===== src/rtl/alu_regfile_16bit.sv =====
// ---------------------------------------------------------------------------
// alu_regfile_16bit
//
// Eight-entry, 16-bit register file plus a 4-bit status register that feeds
// the 16-bit ALU.  It supplies the ALU operands A, B and Cin, and captures the
// ALU Result and the C/V/Z/N flags on the next rising clock edge.  Together
// with the ALU it forms a single-cycle read/compute/write-back loop.
//
// Ports:
//   clk      in   1   system clock, all state changes on the rising edge
//   rst      in   1   asynchronous, active-high reset (clears all state)
//   ra_addr  in   3   register index driven onto A
//   rb_addr  in   3   register index driven onto B
//   A        out 16   reg[ra_addr], combinational read
//   B        out 16   reg[rb_addr], combinational read
//   Cin      out  1   stored carry flag (stat[3])
//   wr_en    in   1   write wr_data into reg[wr_addr] at the rising edge
//   wr_addr  in   3   destination register index
//   wr_data  in  16   write data (normally the ALU Result)
//   flag_we  in   1   latch {C_in,V_in,Z_in,N_in} into the status register
//   C_in, V_in, Z_in, N_in  in 1 each   ALU flag outputs
//   flags    out  4   stored status {C,V,Z,N}, bit3 = C
//
// Configuration macro:
//   R0_ZERO_EN  when defined, reg[0] is hard-wired to zero: it always reads
//               0x0000 and writes to address 0 are discarded (flag updates in
//               the same cycle still apply).  When undefined, reg[0] is an
//               ordinary register.
// ---------------------------------------------------------------------------
module alu_regfile_16bit (
    input  logic        clk,
    input  logic        rst,
    input  logic [2:0]  ra_addr,
    input  logic [2:0]  rb_addr,
    output logic [15:0] A,
    output logic [15:0] B,
    output logic        Cin,
    input  logic        wr_en,
    input  logic [2:0]  wr_addr,
    input  logic [15:0] wr_data,
    input  logic        flag_we,
    input  logic        C_in,
    input  logic        V_in,
    input  logic        Z_in,
    input  logic        N_in,
    output logic [3:0]  flags
);

    logic [15:0] regs_q [8];
    logic [15:0] regs_d [8];
    logic [3:0]  stat_q;
    logic [3:0]  stat_d;

    // Next-state for the register array.  Reads come straight from regs_q,
    // so a register being written keeps showing its old value until the edge.
    always_comb begin
        regs_d = regs_q;
        if (wr_en) begin
            regs_d[wr_addr] = wr_data;
        end
`ifdef R0_ZERO_EN
        // r0 is a constant zero; any write that targeted it is dropped here.
        regs_d[0] = 16'h0000;
`endif
    end

    // Status register next-state, independent of the register write enable.
    always_comb begin
        stat_d = stat_q;
        if (flag_we) begin
            stat_d = {C_in, V_in, Z_in, N_in};
        end
    end

    // State registers; reset clears everything immediately and wins over
    // any write presented in the same cycle.
    always_ff @(posedge clk or posedge rst) begin
        if (rst) begin
            regs_q <= '{default: 16'h0000};
            stat_q <= 4'b0000;
        end else begin
            regs_q <= regs_d;
            stat_q <= stat_d;
        end
    end

    // Combinational read ports.
    always_comb begin
`ifdef R0_ZERO_EN
        A = (ra_addr == 3'd0) ? 16'h0000 : regs_q[ra_addr];
        B = (rb_addr == 3'd0) ? 16'h0000 : regs_q[rb_addr];
`else
        A = regs_q[ra_addr];
        B = regs_q[rb_addr];
`endif
    end

    assign Cin   = stat_q[3];
    assign flags = stat_q;

endmodule

===== config.mk =====
export PLATFORM = ihp-sg13g2
export DESIGN_NAME = alu_regfile_16bit
export DESIGN_NICKNAME = d
export VERILOG_FILES = /design/src/rtl/alu_regfile_16bit.sv
export SDC_FILE = /design/constraint.sdc
export NUM_CORES = 1
export LEC_CHECK = 0
export BUFFER_PORTS_ARGS = -buffer_cell sg13g2_buf_2
export CAP_MARGIN = 20
export CORE_AREA = 20 20 156 185
export CTS_CLUSTER_DIAMETER = 60
export DETAILED_ROUTE_END_ITERATION = 16
export DIE_AREA = 0 0 176 205
export GPL_TIMING_DRIVEN = 0
export HOLD_SLACK_MARGIN = 0.05
export PLACE_DENSITY = 0.86
export SETUP_SLACK_MARGIN = 0.5
export SYNTH_ARGS = -nofsm -noshare
export SYNTH_HDL_FRONTEND = slang
export SYNTH_SLANG_ARGS = --single-unit

===== constraint.sdc =====
create_clock -name clk -period 4.2 [get_ports clk]
set_clock_uncertainty 0.2 [all_clocks]
set_input_delay 0.84 -clock clk [delete_from_list [all_inputs] [get_ports clk]]
set_output_delay 0.84 -clock clk [all_outputs]
set_load 0.01 [all_outputs]

==> Yosys cells after proc, flatten, opt, wreduce, memory -nomap -nowiden <==
Cells that the tools add are included.
{ "op_classes": {"addsub": 0, "multipliers": 0, "div_mod_pow": 0, "n_lt_le_gt_ge": 4, "n_eq_ne": 0, "shifts": 0, "mux": 9, "n_bitwise": 3, "reduce_logical": 1} }
{ "ops": {"columns": ["cell", "count"], "rows": [
  ["$bwmux 128", 1],
  ["$bmux 16 s3", 2],
  ["$mux 16", 5],
  ["$demux 16 s3", 1],
  ["$ge 4x4->1 const B", 3],
  ["$not 3->4", 3],
  ["$lt 4x1->1 const B", 1],
  ["$logic_and 1x1->1", 1]
]} }
{ "totals": {"reg_bits": 132, "latchBits": 0, "ram_bits": 0, "mem_bits_ro": 0, "in_bits": 33, "out_inout_bits": 37, "word_cells": 26, "memories": 0} }

==> Longest topological paths before layout <==
Gate-level depths: netlist (run 1).
{ "depth": {"ltp_word": 6, "mapped_depth": 5, "ltp_nobuf": 3} }

==> Least setup slack after synthesis (run 1) <==
OpenSTA, ideal clock, no wires.
{ "synth_timing": {"path_kind": "in2out", "start": "input ra_addr[1]", "end": "output A[10]", "t_arrival_ps": 1434, "t_required_ps": 3160, "path_slack_ps": 1726, "cell_stages": 4, "path_buffers": 2, "path_cell_list": "buf_2 buf_8 mux4_1 mux2_1"} }
{ "synth_via": {"elab_chain_len": 4} }
{ "synth_lines": {"columns": ["item", "line", "source"], "rows": [
  ["start, declared", "33", "input logic [2:0] ra_addr,"],
  ["$not 3->4 (implied by the code)", "93", "A = regs_q[ra_addr];"],
  ["$bmux 16 s3", "93", null],
  ["$mux 16 (implied by the code) (2 in a row)", "93", null],
  ["end, declared", "35", "output logic [15:0] A,"]
]} }
Every way passes these cells. The select of a mux whose other input is x is not followed.

==> Worst setup path in the final report (run 1) <==
{ "layout_timing": {"start": "input rb_addr[1]", "end": "output B[6]"} }
{ "layout_via": {"elab_chain_len": 4} }
{ "layout_lines": {"columns": ["item", "line", "source"], "rows": [
  ["start, declared", "34", "input logic [2:0] rb_addr,"],
  ["$not 3->4 (implied by the code)", "94", "B = regs_q[rb_addr];"],
  ["$bmux 16 s3", "94", null],
  ["$mux 16 (implied by the code) (2 in a row)", "94", null],
  ["end, declared", "36", "output logic [15:0] B,"]
]} }
Every way passes these cells. The select of a mux whose other input is x is not followed.

==> results of run 1 <==
[through the flow]
stage          cells  area (um^2)
2_1_floorplan    427        12700
3_3_place_gp     474        13200
3_5_place_dp     517        13500
4_1_cts          570        15000
5_1_grt          570        15000
6_report         570        15000
[layer usage]
layer	share of wire	global-route usage
Metal2	0.53	0.245
Metal3	0.42	0.145
Metal4	0.043	0.00551
Metal5	0.0016	0
[worst max-delay path by stage]
stage	from	endpoint	depth (start not counted)
floorplan	rst	flags[0]	1
global placement	rst	regs_q[68]	2
detailed placement	rb_addr[1]	B[6]	6
CTS	rb_addr[1]	B[6]	6
global route	rb_addr[1]	B[6]	6
finish	rb_addr[1]	B[6]	6
[state kept, by name, summed over array words and instances (netlist names)]
name	cells
flags	4
regs_q	128
[report_power, final]
| part | switching (W) | internal, W |
|---|---|---|
| Sequential | 0.000131 | 0.00203 |
| Combinational | 0.000217 | 0.000379 |
| Clock | 0.000456 | 0.00113 |
| Total | 0.000803 | 0.00354 |
[layout make-up]
cell class	count	area, um^2
buffer	53	719
clock buffer	49	1500
clock inverter	4	21.8
fill	822	6570
inverter	2	10.9
multi-input combinational	240	5530
sequential	132	6470
timing repair buffer	90	738
[cell families after synthesis]
group | share of synthesized area
DFF | 0.508
and+or+nand+nor | 0.00927
buffers and inverters | 0.0573
muxes | 0.425
[Yosys cell counts]
cell type  instances  area share
and3_1             1      0.0010
buf_1             19       0.011
buf_16             1      0.0036
buf_2             13      0.0093
buf_4              6      0.0068
buf_8             14       0.026
dfrbpq_1         132        0.51
inv_1              2     0.00086
mux2_1           164        0.23
mux4_1            64        0.19
nand2_1            2      0.0011
nand2b_1           2      0.0014
nand3b_1           1      0.0010
nand4_1            1     0.00086
nor2_1             2      0.0011
nor2b_2            2      0.0020
nor3_1             1     0.00071
==> flow_metrics.env, run 1 <==
export IMPL_reg2reg_setup_slack_ns=3.55
export IMPL_globalRouteOverflowTotal=0
export IMPL_avgSynthCellArea_um2=29.8
export IMPL_cts_hold_buf=0
export IMPL_dieArea_mm2=0.0361
export IMPL_postRouteWirelength_mm=25.4
export IMPL_syn_to_final_growth_pct=17.8
export IMPL_detailedPlace_worstSlack_ns=1.09
export IMPL_max_cap_viol_count=0
export IMPL_metal3_wirelength_mm=10.8
export IMPL_drv_fanout=1
export IMPL_crit_fanout=8
export IMPL_p_per_area_mw_per_mm2=290
export IMPL_final_cell_mix="164 x mux2_1, 132 x dfrbpq_1, 64 x mux4_1, 62 x buf_1, 60 x buf_2"
export IMPL_setup_violations=0
export IMPL_cp_num_buf_inv=4
export IMPL_r2r_start="regs_q[25]"
export IMPL_ioPinCount=70
export IMPL_clkSlewWorstSetupHoldPaths_ns=0.02
export IMPL_nets=601
export IMPL_numCtsBuffers=49
export IMPL_grt_max_degree=17
export IMPL_drive_gt1_frac=0.232
export IMPL_r2r_cells=1
export IMPL_path_cells="buf_2 -> buf_8 -> buf_1 -> mux4_1 -> mux2_1 -> buf_2"
export IMPL_end_kind="primary output"
export IMPL_clock_latency_ns=0.36
export IMPL_grt_pass1_vias=4709
export IMPL_clk_path_buf_depth=3
export IMPL_synth_area_mm2=0.0127
export IMPL_wl_metal4_mm=1.10
export IMPL_finalCritPeriodShare=0.746
export IMPL_cp_arrival_ns=2.09
export IMPL_postCtsSetupRepairBufs=0
export IMPL_clkSinkCount=132
export IMPL_total_power_w=0.00435
export IMPL_min_path_cells=1
export IMPL_io_buffer_count=47
export IMPL_hp_class="register to register"
export IMPL_ant_nets=0
export IMPL_final_common_cell="mux2_1"
export IMPL_grt_pass1_wl_mm=37.8
export IMPL_antenna_found_initial=0
export IMPL_routabilityCongestion=0.511
export IMPL_final_core_util=0.695
export IMPL_status="finished with violations"
export IMPL_relSlewSlack=0.798
export IMPL_cpMaxStageDelayCell="buf_1"
export IMPL_first_iter_violations=228
export IMPL_start_util=0.590
export IMPL_tightest_slew_ns=0.507
export IMPL_violations="fanout limit"
export IMPL_crit_type="primary input to primary output"
export IMPL_finalHoldViolCount=0
export IMPL_p_leak_nw=565
export IMPL_rsz0062_at_grt="false"
export IMPL_cts_max_level=5
export IMPL_fp_row_count=42
export IMPL_vias=4300
export IMPL_drc_errors=0
export IMPL_fmax_ghz=0.319
export IMPL_min_period_ns=3.13
export IMPL_synthDistinctLibCells=17
export IMPL_slew_violations=0
export IMPL_core_mm2=0.0216
export IMPL_required_ns=3.16
export IMPL_cts_root_buffer_cell="buf_8"
export IMPL_dieWidth_um=176
export IMPL_wl_per_cell_um=44.6
export IMPL_cp_common_cell="buf_2"
export IMPL_synth_net_count=460
export IMPL_cts_resized=0
export IMPL_crit_family="buffers and inverters"
export IMPL_ys_ff_latch=132
export IMPL_yosysSeqAreaShare=0.508
export IMPL_dpl_hpwl_mm=18.5
export IMPL_die_h_um=205
export IMPL_cts_tree="done"
export IMPL_holdCritStartpoint="flags[2]"
export IMPL_grt_usage=0.0958
export IMPL_ir_drop_uv=2660
export IMPL_hold_end="flags[2]"
export IMPL_vias_per_cell=7.54
export IMPL_slowest_delay_ns=0.40
export IMPL_tns_ns=0
export IMPL_first_pass_iters=4
export IMPL_startpoint_type="primary input"
export IMPL_synth_cells=427
export IMPL_antenna_cells=0
export IMPL_num_tap_cells=0
export IMPL_whs_ns=0.117
export IMPL_drt_metal2_wl_mm=13.5
export IMPL_setup_ws_ns=1.07
export IMPL_ys_warn_count=1
export IMPL_reg2reg_to="regs_q[25]"
Note: power is estimated with default switching activity, not from simulation.
==> inputs of run 2 (changes only) <==
--- a/config.mk
+++ b/config.mk
@@ -7,13 +7,13 @@
 export LEC_CHECK = 0
 export BUFFER_PORTS_ARGS = -buffer_cell sg13g2_buf_2
 export CAP_MARGIN = 20
-export CORE_AREA = 20 20 156 185
+export CORE_AREA = 20 20 162 193
 export CTS_CLUSTER_DIAMETER = 60
 export DETAILED_ROUTE_END_ITERATION = 16
-export DIE_AREA = 0 0 176 205
+export DIE_AREA = 0 0 182 213
 export GPL_TIMING_DRIVEN = 0
 export HOLD_SLACK_MARGIN = 0.05
-export PLACE_DENSITY = 0.86
+export PLACE_DENSITY = 0.82
 export SETUP_SLACK_MARGIN = 0.5
 export SYNTH_ARGS = -nofsm -noshare
 export SYNTH_HDL_FRONTEND = slang
==> constraint.sdc (replaced) <==
create_clock -name clk -period 2.7 [get_ports clk]
set_clock_uncertainty 0.2 [all_clocks]
set_input_delay 0.54 -clock clk [delete_from_list [all_inputs] [get_ports clk]]
set_output_delay 0.54 -clock clk [all_outputs]
set_load 0.01 [all_outputs]
==> flow_metrics.env, run 2 (synthesized netlist as in run 1, its figures left out) <==
export IMPL_globalRouteOverflowTotal=0
export IMPL_start_util=0.528
export IMPL_crit_type="primary input to primary output"
export IMPL_max_cap_viol_count=0
export IMPL_vias_per_cell=7.59
export IMPL_p_leak_nw=711
export IMPL_dpl_hpwl_mm=19.0
export IMPL_antenna_found_initial=0
export IMPL_vias=4335
export IMPL_ir_drop_uv=8970
export IMPL_status="finished with violations"
export IMPL_hp_class="register to register"
export IMPL_finalCritPeriodShare=0.802
export IMPL_cts_root_buffer_cell="buf_8"
export IMPL_clkSlewWorstSetupHoldPaths_ns=0.02
export IMPL_wl_per_cell_um=46.2
export IMPL_dieWidth_um=182
export IMPL_slew_violations=0
export IMPL_end_kind="primary output"
export IMPL_numCtsBuffers=49
export IMPL_n_fill_cell=1027
export IMPL_fmax_ghz=0.462
export IMPL_clkSinkCount=132
export IMPL_regMostFlops="regs_q"
export IMPL_first_pass_iters=4
export IMPL_relSlewSlack=0.853
export IMPL_core_mm2=0.0241
export IMPL_tns_ns=0
export IMPL_min_period_ns=2.16
export IMPL_cts_tree="done"
export IMPL_startpoint_type="primary input"
export IMPL_nets=602
export IMPL_setup_violations=0
export IMPL_p_per_area_mw_per_mm2=448
export IMPL_final_cell_mix="164 x mux2_1, 132 x dfrbpq_1, 64 x mux4_1, 62 x buf_2, 53 x buf_8"
export IMPL_largest_reg_flops=128
export IMPL_grt_max_degree=17
export IMPL_clock_latency_ns=0.37
export IMPL_cts_max_level=5
export IMPL_clk_path_buf_depth=3
export IMPL_cp_arrival_ns=1.42
export IMPL_required_ns=1.96
export IMPL_grt_usage=0.0919
export IMPL_first_iter_violations=285
export IMPL_fp_row_count=45
export IMPL_postRouteWirelength_mm=26.4
export IMPL_drive_gt1_frac=0.257
export IMPL_min_path_cells=1
export IMPL_routabilityCongestion=0.545
export IMPL_rsz0062_at_grt="false"
export IMPL_fin_area_mm2=0.0151
export IMPL_num_tap_cells=0
export IMPL_final_core_util=0.629
export IMPL_grt_pass1_vias=4628
export IMPL_finalHoldViolCount=0
export IMPL_die_h_um=213
export IMPL_dieArea_mm2=0.0388
export IMPL_r2r_cells=1
export IMPL_tightest_slew_ns=0.370
export IMPL_crit_fanout=8
export IMPL_grt_pass1_wl_mm=38.4
export IMPL_syn_to_final_growth_pct=19.0
export IMPL_ioPinCount=70
export IMPL_placed_cell_area_mm2=0.0135
export IMPL_antenna_cells=0
export IMPL_postCtsSetupRepairBufs=0
export IMPL_io_buffer_count=47
export IMPL_violations="fanout limit"
export IMPL_final_common_cell="mux2_1"
export IMPL_drc_errors=0
export IMPL_ant_nets=0
export IMPL_drv_fanout=1
run 2: layer usage:
metal | vias up | track usage | routed length, um
Metal5 | - | 0 | 65
Metal4 | 5 | 0.00363 | 1200
Metal3 | 120 | 0.143 | 11600
Metal2 | 2101 | 0.232 | 13500
Metal1 | 2109 | - | -
run 2: through the flow:
stage          total power [W]  hold WS [ns]  setup slack (ns)  std cells
2_1_floorplan          0.00399         0.108             0.598        427
3_3_place_gp           0.00424         0.108             0.153        474
3_5_place_dp           0.00430         0.112             0.149        518
4_1_cts                0.00679         0.117             0.486        571
5_1_grt                0.00698         0.129             0.502        571
6_report               0.00679         0.117             0.536        571
run 2: worst paths after layout:
path	startpoint	endpoint	slack, ns
min in group asynchronous	rst	regs_q[91]	0.46
max in group asynchronous	rst	regs_q[24]	1.26
min reg2reg	flags[2]	flags[2]	0.12
max	ra_addr[2]	A[1]	0.54
max reg2reg	regs_q[1]	regs_q[1]	2.04
min	flags[2]	flags[2]	0.12
run 2: timing repair:
action / CTS / global route
resized for setup: 25 / 7
setup endpoints to repair: 29 / 17
hold buffers: 0 / 0
run 2: area by class of cell:
cell class,count,area (um^2),share of cell area
multi-input combinational,240,5530,0.365
sequential,132,6470,0.427
clock inverter,4,21.8,0.00144
buffer,53,719,0.0474
clock buffer,49,1500,0.0993
inverter,2,12.7,0.000839
timing repair buffer,91,891,0.0588
run 2: power breakdown:
group,switching (W),total (W),internal (W)
logic,0.000337,0.000933,0.000595
clock network,0.000726,0.00248,0.00176
registers,0.000208,0.00337,0.00316
run 2: critical path, cell delays in order:
cell    delay (ns)
buf_2         0.11
buf_2         0.14
buf_2         0.21
mux4_1        0.19
mux2_1        0.13
buf_2         0.09
==> inputs of run 3 (changes only) <==
==> constraint.sdc (replaced) <==
create_clock -name clk -period 1.9 [get_ports clk]
set_clock_uncertainty 0.2 [all_clocks]
set_input_delay 0.38 -clock clk [delete_from_list [all_inputs] [get_ports clk]]
set_output_delay 0.38 -clock clk [all_outputs]
set_load 0.01 [all_outputs]
==> flow_metrics.env, run 3 (synthesized netlist as in run 1, its figures left out) <==
export IMPL_status="finished with violations"
export IMPL_violations="fanout limit"
export IMPL_fp_row_count=45
export IMPL_finalHoldViolCount=0
export IMPL_setup_violations=0
export IMPL_vias=4524
export IMPL_min_period_ns=1.65
export IMPL_clkSlewWorstSetupHoldPaths_ns=0.03
export IMPL_start_util=0.528
export IMPL_num_tap_cells=0
export IMPL_routabilityCongestion=0.533
export IMPL_clk_path_buf_depth=3
export IMPL_tightest_slew_ns=0.366
export IMPL_required_ns=1.32
export IMPL_drive_gt1_frac=0.280
export IMPL_die_h_um=213
export IMPL_ioPinCount=70
export IMPL_fmax_ghz=0.607
export IMPL_crit_family="buffers and inverters"
export IMPL_cp_num_buf_inv=5
export IMPL_cts_max_level=5
export IMPL_slew_violations=0
export IMPL_relSlewSlack=0.854
export IMPL_startpoint_type="primary input"
export IMPL_rsz0062_at_grt="true"
export IMPL_syn_to_final_growth_pct=27.7
export IMPL_dieArea_mm2=0.0388
export IMPL_cts_tree="done"
export IMPL_internal_power_w=0.00794
export IMPL_clkSinkCount=132
export IMPL_p_seq_frac=0.492
export IMPL_io_buffer_count=47
export IMPL_cp_common_cell="buf_16"
export IMPL_grt_max_degree=17
export IMPL_drv_fanout=1
export IMPL_p_sw_w=0.00183
export IMPL_vias_per_cell=7.55
export IMPL_ant_nets=0
export IMPL_final_core_util=0.675
export IMPL_antenna_cells=0
export IMPL_slowest_delay_ns=0.21
export IMPL_cp_arrival_ns=1.07
export IMPL_power_share_switching=0.187
export IMPL_drc_errors=0
export IMPL_reg2reg_setup_slack_ns=0.90
export IMPL_crit_fanout=8
export IMPL_hp_class="primary input to register"
export IMPL_setup_ws_ns=0.252
export IMPL_end_kind="primary output"
export IMPL_final_common_cell="mux2_1"
export IMPL_cts_root_buffer_cell="buf_8"
export IMPL_path_cells="buf_16 -> buf_16 -> buf_16 -> buf_8 -> mux4_1 -> mux2_1 -> buf_2"
export IMPL_grt_pass1_wl_mm=40.4
export IMPL_ir_drop_uv=5320
export IMPL_nets=630
export IMPL_globalRouteOverflowTotal=0
export IMPL_first_iter_violations=261
export IMPL_pwr_share_clk=0.360
export IMPL_largest_reg_flops=128
export IMPL_finalCritPeriodShare=0.868
export IMPL_postRouteWirelength_mm=27.6
export IMPL_dpl_hpwl_mm=19.2
export IMPL_regMostFlops="regs_q"
export IMPL_core_mm2=0.0241
export IMPL_comb_power_share=0.149
export IMPL_max_cap_viol_count=0
export IMPL_dieWidth_um=182
export IMPL_numCtsBuffers=49
export IMPL_grt_pass1_vias=4919
export IMPL_first_pass_iters=4
export IMPL_p_per_area_mw_per_mm2=601
export IMPL_crit_type="primary input to primary output"
export IMPL_final_cell_mix="164 x mux2_1, 129 x dfrbpq_1, 64 x mux4_1, 58 x buf_8, 57 x buf_2"
export IMPL_clock_latency_ns=0.36
export IMPL_antenna_found_initial=0
export IMPL_wl_per_cell_um=46.1
export IMPL_grt_usage=0.0960
export IMPL_detailedPlace_worstSlack_ns=-0.192
export IMPL_p_leak_nw=677
export IMPL_n_fill_cell=936
export IMPL_cpMaxStageDelayCell="mux4_1"
## run 3: layout make-up
cell class / instances / area [um^2] / share of cell area
plain buffers: 53 / 1080 / 0.0663
clock buffers: 49 / 1500 / 0.0926
clock inverters: 4 / 21.8 / 0.00134
inverters: 2 / 16.3 / 0.00100
multi-input cells: 240 / 5530 / 0.340
flip-flops and latches: 132 / 6470 / 0.398
repair buffers: 119 / 1630 / 0.100
## run 3: through the flow
step                      cells  hold slack (ns)  setup TNS, ns  instance area (um^2)  power [W]
after floorplan             427            0.108              0                 13000    0.00569
after global placement      474            0.107              0                 13500    0.00604
after detailed placement    520            0.113          -3.80                 13800    0.00614
after CTS                   594           0.0542              0                 16100    0.00973
after global routing        599           0.0797              0                 16300     0.0100
final                       599            0.101              0                 16300    0.00977
## run 3: final timing paths
kind,cells past startpoint,start,endpoint
min reg2reg,1,regs_q[64],regs_q[64]
max,7,ra_addr[2],A[2]
max reg2reg,2,flags[2],flags[2]
max in group asynchronous,6,rst,regs_q[17]
min in group asynchronous,4,rst,regs_q[7]
min,2,wr_data[10],regs_q[42]
## run 3: what timing repair did
item | CTS | global route
setup buffers | 14 | 4
hold endpoints to repair | 4 | 1
pin swaps | 0 | 0
hold buffers | 7 | 1
resized for setup | 64 | 10
endpoints found under the setup margin | 33 | 52
## run 3: power by group through the flow
stage,Clock [W],Combinational (W),Sequential [W]
6_report,0.00351,0.00145,0.00481
5_1_grt,0.00365,0.00154,0.00485
4_1_cts,0.00352,0.00143,0.00478
3_5_place_dp,0,0.00134,0.00480
3_3_place_gp,0,0.00128,0.00476
2_1_floorplan,0,0.000985,0.00471
## run 3: layer usage
metal   global-route usage  vias up  share of wire  routed length [um]
Metal5                   0        -         0.0017                  48
Metal4             0.00327        4          0.027                 743
Metal3               0.142       90           0.42               11700
Metal2               0.252     2271           0.55               15100
Metal1                   -     2159              -                   -
## run 3: worst reg2reg max path, stage delays in order, from the launching register on
cell	delay (ns)
dfrbpq_1	0.18
mux2_1	0.12
dlygate4sd3_1	0.38
